### config.mk
export PLATFORM = asap7
export DESIGN_NAME = background_fill_ctrl
export DESIGN_NICKNAME = d
export VERILOG_FILES = /design/src/rtl/background_fill_ctrl.sv
export SDC_FILE = /design/constraint.sdc
export NUM_CORES = 1
export LEC_CHECK = 0
export CORE_MARGIN = 1
export CORE_UTILIZATION = 65
export CORNER = BC
export CTS_BUF_LIST = BUFx8_ASAP7_75t_R
export CTS_CLUSTER_DIAMETER = 30
export DETAILED_ROUTE_END_ITERATION = 12
export DONT_BUFFER_PORTS = 1
export PLACE_DENSITY_LB_ADDON = 0.25
export SYNTH_ARGS = -nofsm -noshare
export SYNTH_HDL_FRONTEND = slang
export SYNTH_SLANG_ARGS = --single-unit
### constraint.sdc
# times in ps, capacitances in fF
create_clock -name clk -period 520 [get_ports clk]
set_input_delay 26 -clock clk [delete_from_list [all_inputs] [get_ports clk]]
set_output_delay 26 -clock clk [all_outputs]
set_load 1 [all_outputs]
### src/rtl/background_fill_ctrl.sv
// background_fill_ctrl
//
// Write-port controller for the background frame memory. The memory is
// WIDTH x HEIGHT pixels stored column-major (address = y + HEIGHT*x).
// The controller turns rectangle-fill commands into one write per pixel.
// It also takes single-pixel writes from a second requester, which always
// have priority over the fill.
//
// Ports
//   clk, reset            : single clock, synchronous active-high reset
//   cmd_valid/cmd_ready   : fill command handshake
//   cmd_x0..cmd_y1        : inclusive rectangle bounds
//   cmd_color             : fill colour
//   px_valid/px_ready     : single-pixel write handshake
//   px_x, px_y, px_color  : single-pixel write
//   busy                  : a fill is in progress
//   done                  : one-cycle pulse on fill completion or rejection
//   err                   : one-cycle pulse on a rejected command
//   ram_waddr/ram_din/ram_we : registered memory write port
module background_fill_ctrl #(
  parameter  int NUMBER_COLORS = 10,
  parameter  int WIDTH         = 320,
  parameter  int HEIGHT        = 240,
  localparam int CW            = $clog2(NUMBER_COLORS) + 1,
  localparam int AW            = $clog2(WIDTH * HEIGHT)
) (
  input  logic          clk,
  input  logic          reset,
  input  logic          cmd_valid,
  output logic          cmd_ready,
  input  logic [8:0]    cmd_x0,
  input  logic [8:0]    cmd_x1,
  input  logic [7:0]    cmd_y0,
  input  logic [7:0]    cmd_y1,
  input  logic [CW-1:0] cmd_color,
  input  logic          px_valid,
  output logic          px_ready,
  input  logic [8:0]    px_x,
  input  logic [7:0]    px_y,
  input  logic [CW-1:0] px_color,
  output logic          busy,
  output logic          done,
  output logic          err,
  output logic [AW-1:0] ram_waddr,
  output logic [CW-1:0] ram_din,
  output logic          ram_we
);

  typedef enum logic {
    IDLE = 1'b0,
    FILL = 1'b1
  } state_t;

  state_t        state, state_next;

  logic [8:0]    x0_q, x1_q, x0_next, x1_next;
  logic [7:0]    y0_q, y1_q, y0_next, y1_next;
  logic [CW-1:0] color_q, color_next;
  logic [8:0]    cur_x, cur_x_next;
  logic [7:0]    cur_y, cur_y_next;

  logic          we_next;
  logic [AW-1:0] waddr_next;
  logic [CW-1:0] din_next;
  logic          done_next;
  logic          err_next;

  logic          px_accept;
  logic          px_in_range;
  logic          cmd_bad;
  logic          last_step;

  // Column-major address, computed at full address width so the top
  // corner (WIDTH*HEIGHT-1) is reachable without truncation.
  function automatic logic [AW-1:0] pix_addr(input logic [8:0] x, input logic [7:0] y);
    return AW'(y) + AW'(HEIGHT) * AW'(x);
  endfunction

  assign cmd_ready   = (state == IDLE) && !reset;
  assign px_ready    = !reset;
  assign busy        = (state == FILL);
  assign px_accept   = px_valid && px_ready;
  assign px_in_range = (32'(px_x) < 32'(WIDTH)) && (32'(px_y) < 32'(HEIGHT));
  assign cmd_bad     = (cmd_x0 > cmd_x1) || (cmd_y0 > cmd_y1) ||
                       (32'(cmd_x1) >= 32'(WIDTH)) || (32'(cmd_y1) >= 32'(HEIGHT));
  assign last_step   = (cur_x == x1_q) && (cur_y == y1_q);

  // Next-state and next-output logic. A pixel write goes to the memory port
  // first. An accepted pixel, even an out-of-range one that is dropped,
  // stalls the fill for that cycle so the two never collide. The fill walks
  // y fastest so consecutive writes hit consecutive addresses.
  always_comb begin
    state_next = state;
    x0_next    = x0_q;
    x1_next    = x1_q;
    y0_next    = y0_q;
    y1_next    = y1_q;
    color_next = color_q;
    cur_x_next = cur_x;
    cur_y_next = cur_y;
    we_next    = 1'b0;
    waddr_next = ram_waddr;
    din_next   = ram_din;
    done_next  = 1'b0;
    err_next   = 1'b0;

    if (px_accept && px_in_range) begin
      we_next    = 1'b1;
      waddr_next = pix_addr(px_x, px_y);
      din_next   = px_color;
    end

    case (state)
      IDLE: begin
        if (cmd_valid && cmd_ready) begin
          if (cmd_bad) begin
            err_next  = 1'b1;
            done_next = 1'b1;
          end else begin
            x0_next    = cmd_x0;
            x1_next    = cmd_x1;
            y0_next    = cmd_y0;
            y1_next    = cmd_y1;
            color_next = cmd_color;
            cur_x_next = cmd_x0;
            cur_y_next = cmd_y0;
            state_next = FILL;
          end
        end
      end
      FILL: begin
        if (!px_accept) begin
          we_next    = 1'b1;
          waddr_next = pix_addr(cur_x, cur_y);
          din_next   = color_q;
          if (last_step) begin
            done_next  = 1'b1;
            state_next = IDLE;
          end else if (cur_y == y1_q) begin
            cur_y_next = y0_q;
            cur_x_next = cur_x + 9'd1;
          end else begin
            cur_y_next = cur_y + 8'd1;
          end
        end
      end
      default: state_next = IDLE;
    endcase
  end

  // State and registered memory port. Reset drops any fill in flight
  // and silences the write port straight away.
  always_ff @(posedge clk) begin
    if (reset) begin
      state     <= IDLE;
      x0_q      <= '0;
      x1_q      <= '0;
      y0_q      <= '0;
      y1_q      <= '0;
      color_q   <= '0;
      cur_x     <= '0;
      cur_y     <= '0;
      ram_we    <= 1'b0;
      ram_waddr <= '0;
      ram_din   <= '0;
      done      <= 1'b0;
      err       <= 1'b0;
    end else begin
      state     <= state_next;
      x0_q      <= x0_next;
      x1_q      <= x1_next;
      y0_q      <= y0_next;
      y1_q      <= y1_next;
      color_q   <= color_next;
      cur_x     <= cur_x_next;
      cur_y     <= cur_y_next;
      ram_we    <= we_next;
      ram_waddr <= waddr_next;
      ram_din   <= din_next;
      done      <= done_next;
      err       <= err_next;
    end
  end

endmodule

==> metrics.log, run 1 <==
[metrics] max-slew violation total from the final report: 0
[metrics] achievable clock frequency: 2100 MHz
[metrics] Setup WS pre-CTS: 40.2 ps
[metrics] post-DP HPWL: 1370 um
[metrics] Clock Latency Late Sink: 42 ps
[metrics] busiest grt layer: M2
[metrics] net count after synthesis: 802
[metrics] remaining antenna violation count: 0
[metrics] M2 track demand over resource: 0.269
[metrics] core region area: 131 um^2
[metrics] first-pass GRT wire length: between 2000 and 3000 um
[metrics] Slew @ Worst Pin: 213 ps
[metrics] largest incremental delay on the critical path: 57 ps
[metrics] count of different cell masters after synthesis: 39
[metrics] share of synthesized flip-flops with an asynchronous set or reset: 0
[metrics] number of port buffers: 0
[metrics] clock root cell: BUFx8_ASAP7_75t_R
[metrics] Via-to-Cell Ratio: roughly 7.8
[metrics] result of the run: finished clean
[metrics] worst slew slack as a fraction of its limit: 0.336
[metrics] die height: 13.6 um
[metrics] average cell area after synthesis: 0.124 um^2
[metrics] Resized cells post-CTS: 0
[metrics] DRC marker count from the first detailed-route iteration: 177
[metrics] via count: ~6300
[metrics] layout overhead on the synthesized area: 5.72%
[metrics] WP data arrival: 509 ps
[metrics] leakage power total: 61.4 nW
[metrics] required arrival time at the worst endpoint: 553 ps
[metrics] Final min period: 477 ps
[metrics] initial standard-cell utilization of the core: 0.670
[metrics] Min-Delay Path Class: primary input to flop
[metrics] number of remaining DRC errors: 0
[metrics] critical path start-end classification: flop to flop
[metrics] sequential cell area fraction in the yosys report: 0.243
[metrics] power density cells: 7380 nW/um^2
[metrics] number of buffers created by CTS: 9
[metrics] TritonCTS clock tree: built
[metrics] fraction of final layout cells with drive strength greater than 1: 0.388
[metrics] count of synthesis-stage warnings from yosys: 1
[metrics] setup TNS: 0 ps
[metrics] setup ws final: 43.4 ps
[metrics] top cell family by delay on the critical path: adder cells
[metrics] global routing M3 resource utilization: 0.247
[metrics] Synth area leader: DFFHQNx1_ASAP7_75t_R
[metrics] number of antenna repair diodes: 0
[metrics] number of standard cells in the final layout excluding fillers: 811
[metrics] Die X: 13.6 um
[metrics] Detailed Routing Iterations Pass 1: 4
[metrics] global route total overflow: 0
[metrics] M3 wire length: 859 um
[metrics] worst-path cell chain: INVx1, FAx1, INVx1, FAx1, INVx1, FAx1, MAJx2, MAJx2, FAx1, MAJx2, MAJx2, XNOR2x2, INVx1, AND4x1, XOR2x2, AO22x1, AO32x1
[metrics] clock sink count: 73
[metrics] Synth Flop Type: DFFHQNx1_ASAP7_75t_R
[metrics] maximum number of pins on one net before global-route repair: 64
[metrics] cell type of the slowest stage on the worst timing path: FAx1_ASAP7_75t_R
[metrics] GRT Resource Usage Total: 0.120
[metrics] number of instances in the synthesized netlist: 705
[metrics] sum of M4 wire segment lengths after detailed routing: 229 um
[metrics] Placer Congestion: approximately 0.61
[metrics] count of H-tree levels built during CTS: 3
[metrics] share of the cycle needed by the critical path after routing: 0.917
[metrics] final setup vio count: 0
[metrics] average routed wire per standard cell: roughly 2.2 um
[metrics] setup repair after global routing missed its margin: no
[metrics] CTS Buffer Depth: 2
[metrics] Clock Skews: 3.61 ps
[metrics] number of synthesized register bits: 73
[metrics] vias in the first global route: 5817
[metrics] Max FO, Critical Path: 5
[metrics] grt M4 use: 0.0431
[metrics] maximum capacitance violations: 0
[metrics] element type at the critical path start: flop
[metrics] Fillers: 660
[metrics] area enclosed by the die boundary: 185 um^2
[metrics] aggregate routed wire length: 1780 um
[metrics] length of routed wiring on M2: 623 um
[metrics] number of nets in the layout: 819
[metrics] Setup crit end kind: flop
[metrics] sum of buffers and inverters on the critical path: 4
[metrics] Inst Count DP: 757
[metrics] worst supply voltage drop on vdd: ~3.4 mV
[metrics] Synth Cell Area: 87.8 um^2
[metrics] Top-Level Pins: 93
[metrics] clock transition time at the flip-flop clock pins of the worst setup and hold paths: 12 ps
[metrics] Std-Cell Rows: 42
[metrics] share of the synthesized area in the top cell type: 0.243
[metrics] Final Hold Viols: 0
[metrics] buffers inserted during post-CTS setup optimization: 0
[metrics] most area-consuming cells after synthesis: DFFHQNx1_ASAP7_75t_R (24%), XNOR2x2_ASAP7_75t_R (9.1%), FAx1_ASAP7_75t_R (7.4%)
per-layer routing:
| metal | part of all wire | up-vias |
|---|---|---|
| M7 | 0 | - |
| M6 | 0 | 0 |
| M5 | 0.038 | 0 |
| M4 | 0.13 | 65 |
| M3 | 0.48 | 473 |
| M2 | 0.35 | 3414 |
| M1 | - | 2342 |
worst paths after layout:
path / endpoint / slack (ps) / from / cells after the start
max reg2reg: ram_waddr[15] / 43 / cur_x[3] / 17
min: ram_waddr[16] / 0.6 / px_x[8] / 2
min reg2reg: ram_waddr[6] / 50 / ram_waddr[6] / 2
max: ram_waddr[15] / 43 / cur_x[3] / 17
power breakdown:
group / switching (mW) / total (mW) / internal, mW
logic: 0.131 / 0.274 / 0.143
registers: 0.00717 / 0.235 / 0.228
clock network: 0.0829 / 0.175 / 0.0921
cells in the mapped netlist (all sizes together) (3+ instances only):
cell type	n
NOR3	3
AO221	16
AO22	12
OA211	46
INV	107
FA	32
AOI211	6
OA22	5
AND4	9
XNOR2	51
OA21	30
AO31	6
NOR2	25
AOI21	13
NAND2	55
XOR2	18
OR3	25
OR2	15
OAI21	8
AO21	26
BUF	39
DFFHQN	73
AND3	20
OR4	5
AND2	36
MAJ	10
cells by family after synthesis:
| kind of cell | Yosys count | synth area share |
|---|---|---|
| and+or+nand+nor | 195 | 0.201 |
| DFF | 73 | 0.243 |
| buffers and inverters | 146 | 0.0876 |
| AOI/OAI and AO/OA | 180 | 0.254 |
| xor gates and xnor gates | 69 | 0.126 |
| adders and majority gates | 42 | 0.0894 |
per-stage QoR:
step	area, um^2	utilization	power, mW	hold slack [ps]
floorplan	87.8	-	0.491	27.0
global placement	87.8	0.670	0.504	25.2
detailed placement	87.8	0.670	0.507	25.2
CTS	92.7	0.707	0.685	0.340
global route	92.8	0.708	0.703	0.170
finish	92.8	0.708	0.684	0.625
timing repair:
action	4_1_cts	5_1_grt
setup endpoints to repair	0	0
hold buffers	37	1
endpoints found under the hold margin	44	1
cell usage in the layout, fill, tap and decap left out, types with 16 or more instances in the layout:
cell,synthesis,routed
AND2x2_ASAP7_75t_R,35,35
AO21x1_ASAP7_75t_R,26,26
XNOR2x2_ASAP7_75t_R,50,50
NOR2x1_ASAP7_75t_R,25,25
INVx1_ASAP7_75t_R,106,108
BUFx2_ASAP7_75t_R,37,38
FAx1_ASAP7_75t_R,32,32
NAND2x1_ASAP7_75t_R,55,55
AO221x1_ASAP7_75t_R,16,16
DFFHQNx1_ASAP7_75t_R,73,73
AND3x1_ASAP7_75t_R,20,20
OR3x1_ASAP7_75t_R,25,25
OA21x2_ASAP7_75t_R,30,30
OA211x2_ASAP7_75t_R,46,46
XOR2x2_ASAP7_75t_R,18,18
area by class of cell:
cell class / count / area (um^2) / area share
clock inverter: 6 / 0.423 / 0.00456
clock buffer: 10 / 1.75 / 0.0189
sequential: 73 / 21.3 / 0.229
timing repair buffer: 45 / 3.38 / 0.0365
multi-input combinational: 486 / 58.8 / 0.634
tap: 84 / 2.45 / 0.0264
inverter: 107 / 4.69 / 0.0506
flip-flops by register name, summed over array words and instances (netlist names):
register and cells:
busy 1, color_q 5, cur_x 9, cur_y 8, done 1, err 1, ram_din 5, ram_waddr 17
ram_we 1, x1_q 9, y0_q 8, y1_q 8
(Power assumes the default switching activity.)
==> run 2: changes to the inputs <==
--- a/config.mk
+++ b/config.mk
@@ -7,4 +7,7 @@
 export LEC_CHECK = 0
+export CELL_PAD_IN_SITES_DETAIL_PLACEMENT = 1
+export CELL_PAD_IN_SITES_GLOBAL_PLACEMENT = 2
+export CORE_ASPECT_RATIO = 1.5
 export CORE_MARGIN = 1
-export CORE_UTILIZATION = 65
+export CORE_UTILIZATION = 42
 export CORNER = BC
==> constraint.sdc (replaced) <==
# times in ps, capacitances in fF
create_clock -name clk -period 520 [get_ports clk]
set_input_delay 104 -clock clk [delete_from_list [all_inputs] [get_ports clk]]
set_output_delay 104 -clock clk [all_outputs]
set_load 1 [all_outputs]
==> run 2 against run 1 <==
Net effect:
- total power fell by 1.8%
- first-iteration DRC count fell by 11%
- sequential power hardly changed
- count of clock-buffer cells in the layout down 1
- critical endpoint unchanged
==> metrics.log, run 2 (synthesis gave the netlist of run 1 again) <==
[metrics] result of the run: finished clean
[metrics] count of H-tree levels built during CTS: 3
[metrics] Max FO, Critical Path: 5
[metrics] Placer Congestion: 0.570
[metrics] clock transition time at the flip-flop clock pins of the worst setup and hold paths: roughly 13 ps
[metrics] vias in the first global route: slightly above 6000
[metrics] total power: 672 uW
[metrics] clock root cell: BUFx8_ASAP7_75t_R
[metrics] initial standard-cell utilization of the core: 0.425
[metrics] number of remaining DRC errors: 0
[metrics] leakage power total: approximately 60 nW
[metrics] final setup vio count: 0
[metrics] area enclosed by the die boundary: about 270 um^2
[metrics] WP data arrival: about 510 ps
[metrics] length of routed wiring on M2: ~660 um
[metrics] core region area: 207 um^2
[metrics] registers with the most flip-flops: ram_waddr x17, cur_x x9, x1_q x9
[metrics] element type at the critical path start: flop
[metrics] Slew @ Worst Pin: 185 ps
[metrics] DRC marker count from the first detailed-route iteration: 157
[metrics] Final Hold Viols: 0
[metrics] setup repair after global routing missed its margin: no
[metrics] share of the cycle needed by the critical path after routing: 0.912
[metrics] largest incremental delay on the critical path: 56 ps
[metrics] number of buffers created by CTS: 9
[metrics] GRT Resource Usage Total: 0.0913
[metrics] TritonCTS clock tree: built
[metrics] buffers inserted during post-CTS setup optimization: 0
[metrics] via count: around 6100
[metrics] M3 wire length: 1110 um
[metrics] number of hold buffers added after CTS: 0
[metrics] first-pass GRT wire length: 3130 um
[metrics] Detailed Routing Iterations Pass 1: 4
[metrics] setup TNS: 0 ps
[metrics] maximum capacitance violations: 0
[metrics] Resized cells post-CTS: 0
[metrics] Clock Skews: 3.27 ps
[metrics] most common library cell in the layout ignoring fill and taps: INVx1_ASAP7_75t_R
[metrics] worst-path cell chain: INVx1, FAx1, INVx1, FAx1, INVx1, FAx1, MAJx2, MAJx2, FAx1, MAJx2, MAJx2, XNOR2x2, INVx1, AND4x1, XOR2x2, AO22x1, AO32x1
[metrics] most frequent cells in the layout: INVx1_ASAP7_75t_R (108), DFFHQNx1_ASAP7_75t_R (73), NAND2x1_ASAP7_75t_R (55)
[metrics] Top-Level Pins: 93
[metrics] Clock Latency Late Sink: 42 ps
[metrics] achievable clock frequency: 2110 MHz
[metrics] Final min period: 474 ps
[metrics] area of all placed cells without fillers: approximately 92 um^2
[metrics] Min-Delay Path Class: flop to flop
[metrics] number of port buffers: 0
[metrics] remaining antenna violation count: 0
[metrics] maximum number of pins on one net before global-route repair: 37
[metrics] top cell family by delay on the critical path: adder cells
[metrics] Std-Cell Rows: 65
[metrics] worst supply voltage drop on vdd: ~1.8 mV
[metrics] max-slew violation total from the final report: 0
[metrics] worst reg2reg setup slack: 46 ps
[metrics] critical path start-end classification: flop to flop
[metrics] total cell area at the placement stage: between 80 and 90 um^2
[metrics] post-DP HPWL: 1630 um
[metrics] cell type of the slowest stage on the worst timing path: FAx1_ASAP7_75t_R
[metrics] number of nets in the layout: roughly 800
[metrics] sum of buffers and inverters on the critical path: 4
[metrics] fraction of final layout cells with drive strength greater than 1: 0.357
[metrics] aggregate routed wire length: 2030 um
[metrics] Setup crit end kind: flop
[metrics] worst slew slack as a fraction of its limit: 0.421
[metrics] Via-to-Cell Ratio: 7.39
[metrics] largest register by flop count: ram_waddr
[metrics] average routed wire per standard cell: 2.47 um
[metrics] final hold slack: between 40 and 50 ps
[metrics] sum of M4 wire segment lengths after detailed routing: around 160 um
[metrics] die height: 19.7 um
[metrics] global route total overflow: 0
[metrics] required arrival time at the worst endpoint: 553 ps
[metrics] number of antenna repair diodes: 0
[metrics] CTS Buffer Depth: 2
[metrics] layout overhead on the synthesized area: 4.30%
[metrics] power density cells: 7340 nW/um^2
[metrics] Die X: 13.8 um
[metrics] clock sink count: 73
[metrics] number of flip-flops under the largest register name: 17
-- run 2: cell types whose count changed in the layout (fill, tap and decap cells not counted) --
| cell | change |
|---|---|
| BUFx2_ASAP7_75t_R | -38 |
| BUFx3_ASAP7_75t_R | +2 |
| BUFx6f_ASAP7_75t_R | +1 |
| BUFx8_ASAP7_75t_R | -1 |
| INVx2_ASAP7_75t_R | +1 |
| INVx4_ASAP7_75t_R | +1 |
| INVx5_ASAP7_75t_R | -1 |
-- run 2: worst min-delay path, delay by kind of cell, from the launching register on --
| kind | cells | cell delay, ps |
|---|---|---|
| AOI/OAI and AO/OA | 1 | 17 |
| DFF | 1 | 35 |
| buffers and inverters | 1 | 9 |
-- run 2: worst paths after layout --
check | start | end | cells after the start
worst max register to register | cur_x[3] | ram_waddr[15] | 17
worst max-delay path | cur_x[3] | ram_waddr[15] | 17
worst min-delay path | ram_waddr[6] | ram_waddr[6] | 2
worst min register to register | ram_waddr[6] | ram_waddr[6] | 2
-- run 2: per-layer routing --
metal | track usage | share of wire
M4 | 0.0310 | 0.076
M6 | 0 | 0
M7 | 0 | 0
M2 | 0.164 | 0.33
M5 | 0.0326 | 0.051
M3 | 0.212 | 0.55
-- run 2: stage by stage --
| step | utilization | setup WS [ps] | instances |
|---|---|---|---|
| 3_3_place_gp | 0.433 | 45.5 | 806 |
| 2_1_floorplan | - | 40.6 | 705 |
| 5_1_grt | 0.443 | 30.4 | 822 |
| 3_5_place_dp | 0.433 | 36.0 | 806 |
| 4_1_cts | 0.443 | 44.6 | 822 |
| 6_report | 0.443 | 45.7 | 822 |
-- run 2: area by class of cell --
type | instances | area, um^2
clock buffer | 9 | 1.57
tap | 130 | 3.79
clock inverter | 7 | 0.467
inverter | 107 | 4.69
fill | 1311 | 115
timing repair buffer | 10 | 0.933
multi-input combinational | 486 | 58.8
sequential | 73 | 21.3
-- run 2: power breakdown --
part / switching, mW / internal (mW)
registers: 0.00745 / 0.228
logic: 0.129 / 0.139
clock network: 0.0856 / 0.0839
total: 0.222 / 0.450
==> run 3: changes to the inputs <==
CORE_MARGIN = 1.5   (was 1)
PLACE_DENSITY_LB_ADDON = 0.08   (was 0.25)
==> run 3 against run 2 <==
Net effect:
- clock power rose by 9%
- non-clock buffer count grew 1
- first-iteration DRC count shrank 4.5%
- critical path type unchanged
- critical endpoint unchanged
- flip-flop and latch count stayed put
==> metrics.log, run 3 (synthesis gave the netlist of run 1 again) <==
[metrics] sum of M4 wire segment lengths after detailed routing: 157 um
[metrics] CTS Buffer Depth: 2
[metrics] number of flip-flops under the largest register name: 17
[metrics] Top-Level Pins: 93
[metrics] worst reg2reg setup slack: 45 ps
[metrics] TritonCTS clock tree: built
[metrics] element type at the critical path start: flop
[metrics] critical path start-end classification: flop to flop
[metrics] number of remaining DRC errors: 0
[metrics] hold path startpoint: ram_waddr[5]
[metrics] aggregate routed wire length: 2150 um
[metrics] Setup crit end kind: flop
[metrics] length of routed wiring on M2: 696 um
[metrics] average routed wire per standard cell: approximately 2.6 um
[metrics] area of all placed cells without fillers: 91.8 um^2
[metrics] largest register by flop count: ram_waddr
[metrics] Slew @ Worst Pin: 119 ps
[metrics] Resized cells post-CTS: 0
[metrics] die height: 20.7 um
[metrics] leakage power total: 60.4 nW
[metrics] clock transition time at the flip-flop clock pins of the worst setup and hold paths: 14 ps
[metrics] total power: 687 uW
[metrics] number of nets in the layout: 785
[metrics] clock root cell: BUFx8_ASAP7_75t_R
[metrics] final hold slack: 50.2 ps
[metrics] first-pass GRT wire length: approximately 3300 um
[metrics] worst min-delay path endpoint: ram_waddr[5]
[metrics] registers with the most flip-flops: ram_waddr x17, cur_x x9, x1_q x9
[metrics] most common library cell in the layout ignoring fill and taps: INVx1_ASAP7_75t_R
[metrics] worst supply voltage drop on vdd: 1.63 mV
[metrics] DRC marker count from the first detailed-route iteration: 150
[metrics] Std-Cell Rows: 65
[metrics] via count: around 6000
[metrics] post-DP HPWL: 1710 um
[metrics] vias in the first global route: 6120
[metrics] path depth of the worst reg2reg path: 17
[metrics] Setup WS pre-CTS: 32.2 ps
[metrics] required arrival time at the worst endpoint: 554 ps
[metrics] M3 wire length: 1150 um
[metrics] WP data arrival: 509 ps
[metrics] most frequent cells in the layout: INVx1_ASAP7_75t_R (106), DFFHQNx1_ASAP7_75t_R (73), NAND2x1_ASAP7_75t_R (55)
[metrics] global route total overflow: 0
[metrics] Placer Congestion: 0.547
[metrics] remaining antenna violation count: 0
[metrics] result of the run: finished clean
[metrics] share of the cycle needed by the critical path after routing: 0.914
[metrics] final setup vio count: 0
[metrics] Final Hold Viols: 0
[metrics] power density cells: roughly 7500 nW/um^2
[metrics] maximum number of pins on one net before global-route repair: 62
[metrics] Detailed Routing Iterations Pass 1: 4
[metrics] number of antenna repair diodes: 0
[metrics] achievable clock frequency: around 2100 MHz
[metrics] Clock Skews: 2.73 ps
[metrics] Die X: between 10 and 15 um
[metrics] r2r startpoint: cur_x[3]
[metrics] total cell area at the placement stage: between 80 and 90 um^2
[metrics] number of port buffers: 0
[metrics] setup ws final: 44.5 ps
[metrics] setup repair after global routing missed its margin: no
[metrics] worst slew slack as a fraction of its limit: 0.629
[metrics] Via-to-Cell Ratio: ~7.3
[metrics] initial standard-cell utilization of the core: 0.425
[metrics] Clock Latency Late Sink: 42 ps
[metrics] Final min period: roughly 480 ps
[metrics] layout overhead on the synthesized area: 4.59%
[metrics] count of H-tree levels built during CTS: 3
[metrics] buffers inserted during post-CTS setup optimization: 0
[metrics] Min-Delay Path Class: flop to flop
[metrics] maximum capacitance violations: 0
[metrics] Max FO, Critical Path: 5
[metrics] number of hold buffers added after CTS: 0
[metrics] area enclosed by the die boundary: approximately 310 um^2
[metrics] setup TNS: 0 ps
[metrics] max-slew violation total from the final report: 0
[metrics] fraction of final layout cells with drive strength greater than 1: 0.361
[metrics] GRT Resource Usage Total: 0.0872
[metrics] end of the worst register-to-register path: ram_waddr[15]
[metrics] clock sink count: 73
[metrics] Hold Path Cell Cnt: 2
[metrics] core region area: 207 um^2
[metrics] number of buffers created by CTS: 9
[run 3: cell count changes in the layout (fill, tap and decap cells not counted), sizes merged]
cell | previous run | this run
BUF | 19 | 21
INV | 114 | 113
[run 3: worst max-delay path by stage]
| stage | start | to | slack (ps) | depth (start not counted) |
|---|---|---|---|---|
| after floorplan | px_x[2] | ram_waddr[15] | 41 | 13 |
| after global placement | px_x[2] | ram_waddr[15] | 42 | 12 |
| after detailed placement | px_x[2] | ram_waddr[15] | 32 | 12 |
| after CTS | cur_x[3] | ram_waddr[15] | 43 | 17 |
| after global routing | cur_x[3] | ram_waddr[15] | 19 | 17 |
| final | cur_x[3] | ram_waddr[15] | 45 | 17 |
[run 3: layout make-up]
cell class                      count  area (um^2)
Clock buffer                       10         1.75
Clock inverter                      6        0.510
Fill cell                        1326          115
Inverter                          107         4.69
Multi-Input combinational cell    486         58.8
Sequential cell                    73         21.3
Tap cell                          130         3.79
Timing Repair Buffer               11        0.962
[run 3: where the power goes]
part	switching (mW)	internal (mW)
sequential	0.00697	0.228
clock	0.0911	0.0936
combinational	0.130	0.138
total	0.228	0.460
[run 3: stage by stage]
step,utilization,instances
CTS,0.444,823
global route,0.444,823
detailed placement,0.433,807
global placement,0.433,807
floorplan,-,705
finish,0.444,823
[run 3: critical path, stage by stage (launching register included)]
cell,delay (ps)
DFFHQNx1_ASAP7_75t_R,39
INVx1_ASAP7_75t_R,29
FAx1_ASAP7_75t_R,38
INVx1_ASAP7_75t_R,14
FAx1_ASAP7_75t_R,57
INVx1_ASAP7_75t_R,28
FAx1_ASAP7_75t_R,26
MAJx2_ASAP7_75t_R,26
MAJx2_ASAP7_75t_R,23
FAx1_ASAP7_75t_R,22
MAJx2_ASAP7_75t_R,26
MAJx2_ASAP7_75t_R,19
XNOR2x2_ASAP7_75t_R,25
INVx1_ASAP7_75t_R,9
AND4x1_ASAP7_75t_R,25
XOR2x2_ASAP7_75t_R,26
AO22x1_ASAP7_75t_R,15
AO32x1_ASAP7_75t_R,18
[run 3: metal layers]
metal	up-vias	GRT usage	part of all wire
M6	0	0	0
M5	4	0.0393	0.067
M4	92	0.0319	0.073
M7	-	0	0
M2	3395	0.158	0.32
M3	238	0.192	0.54
M1	2275	-	-
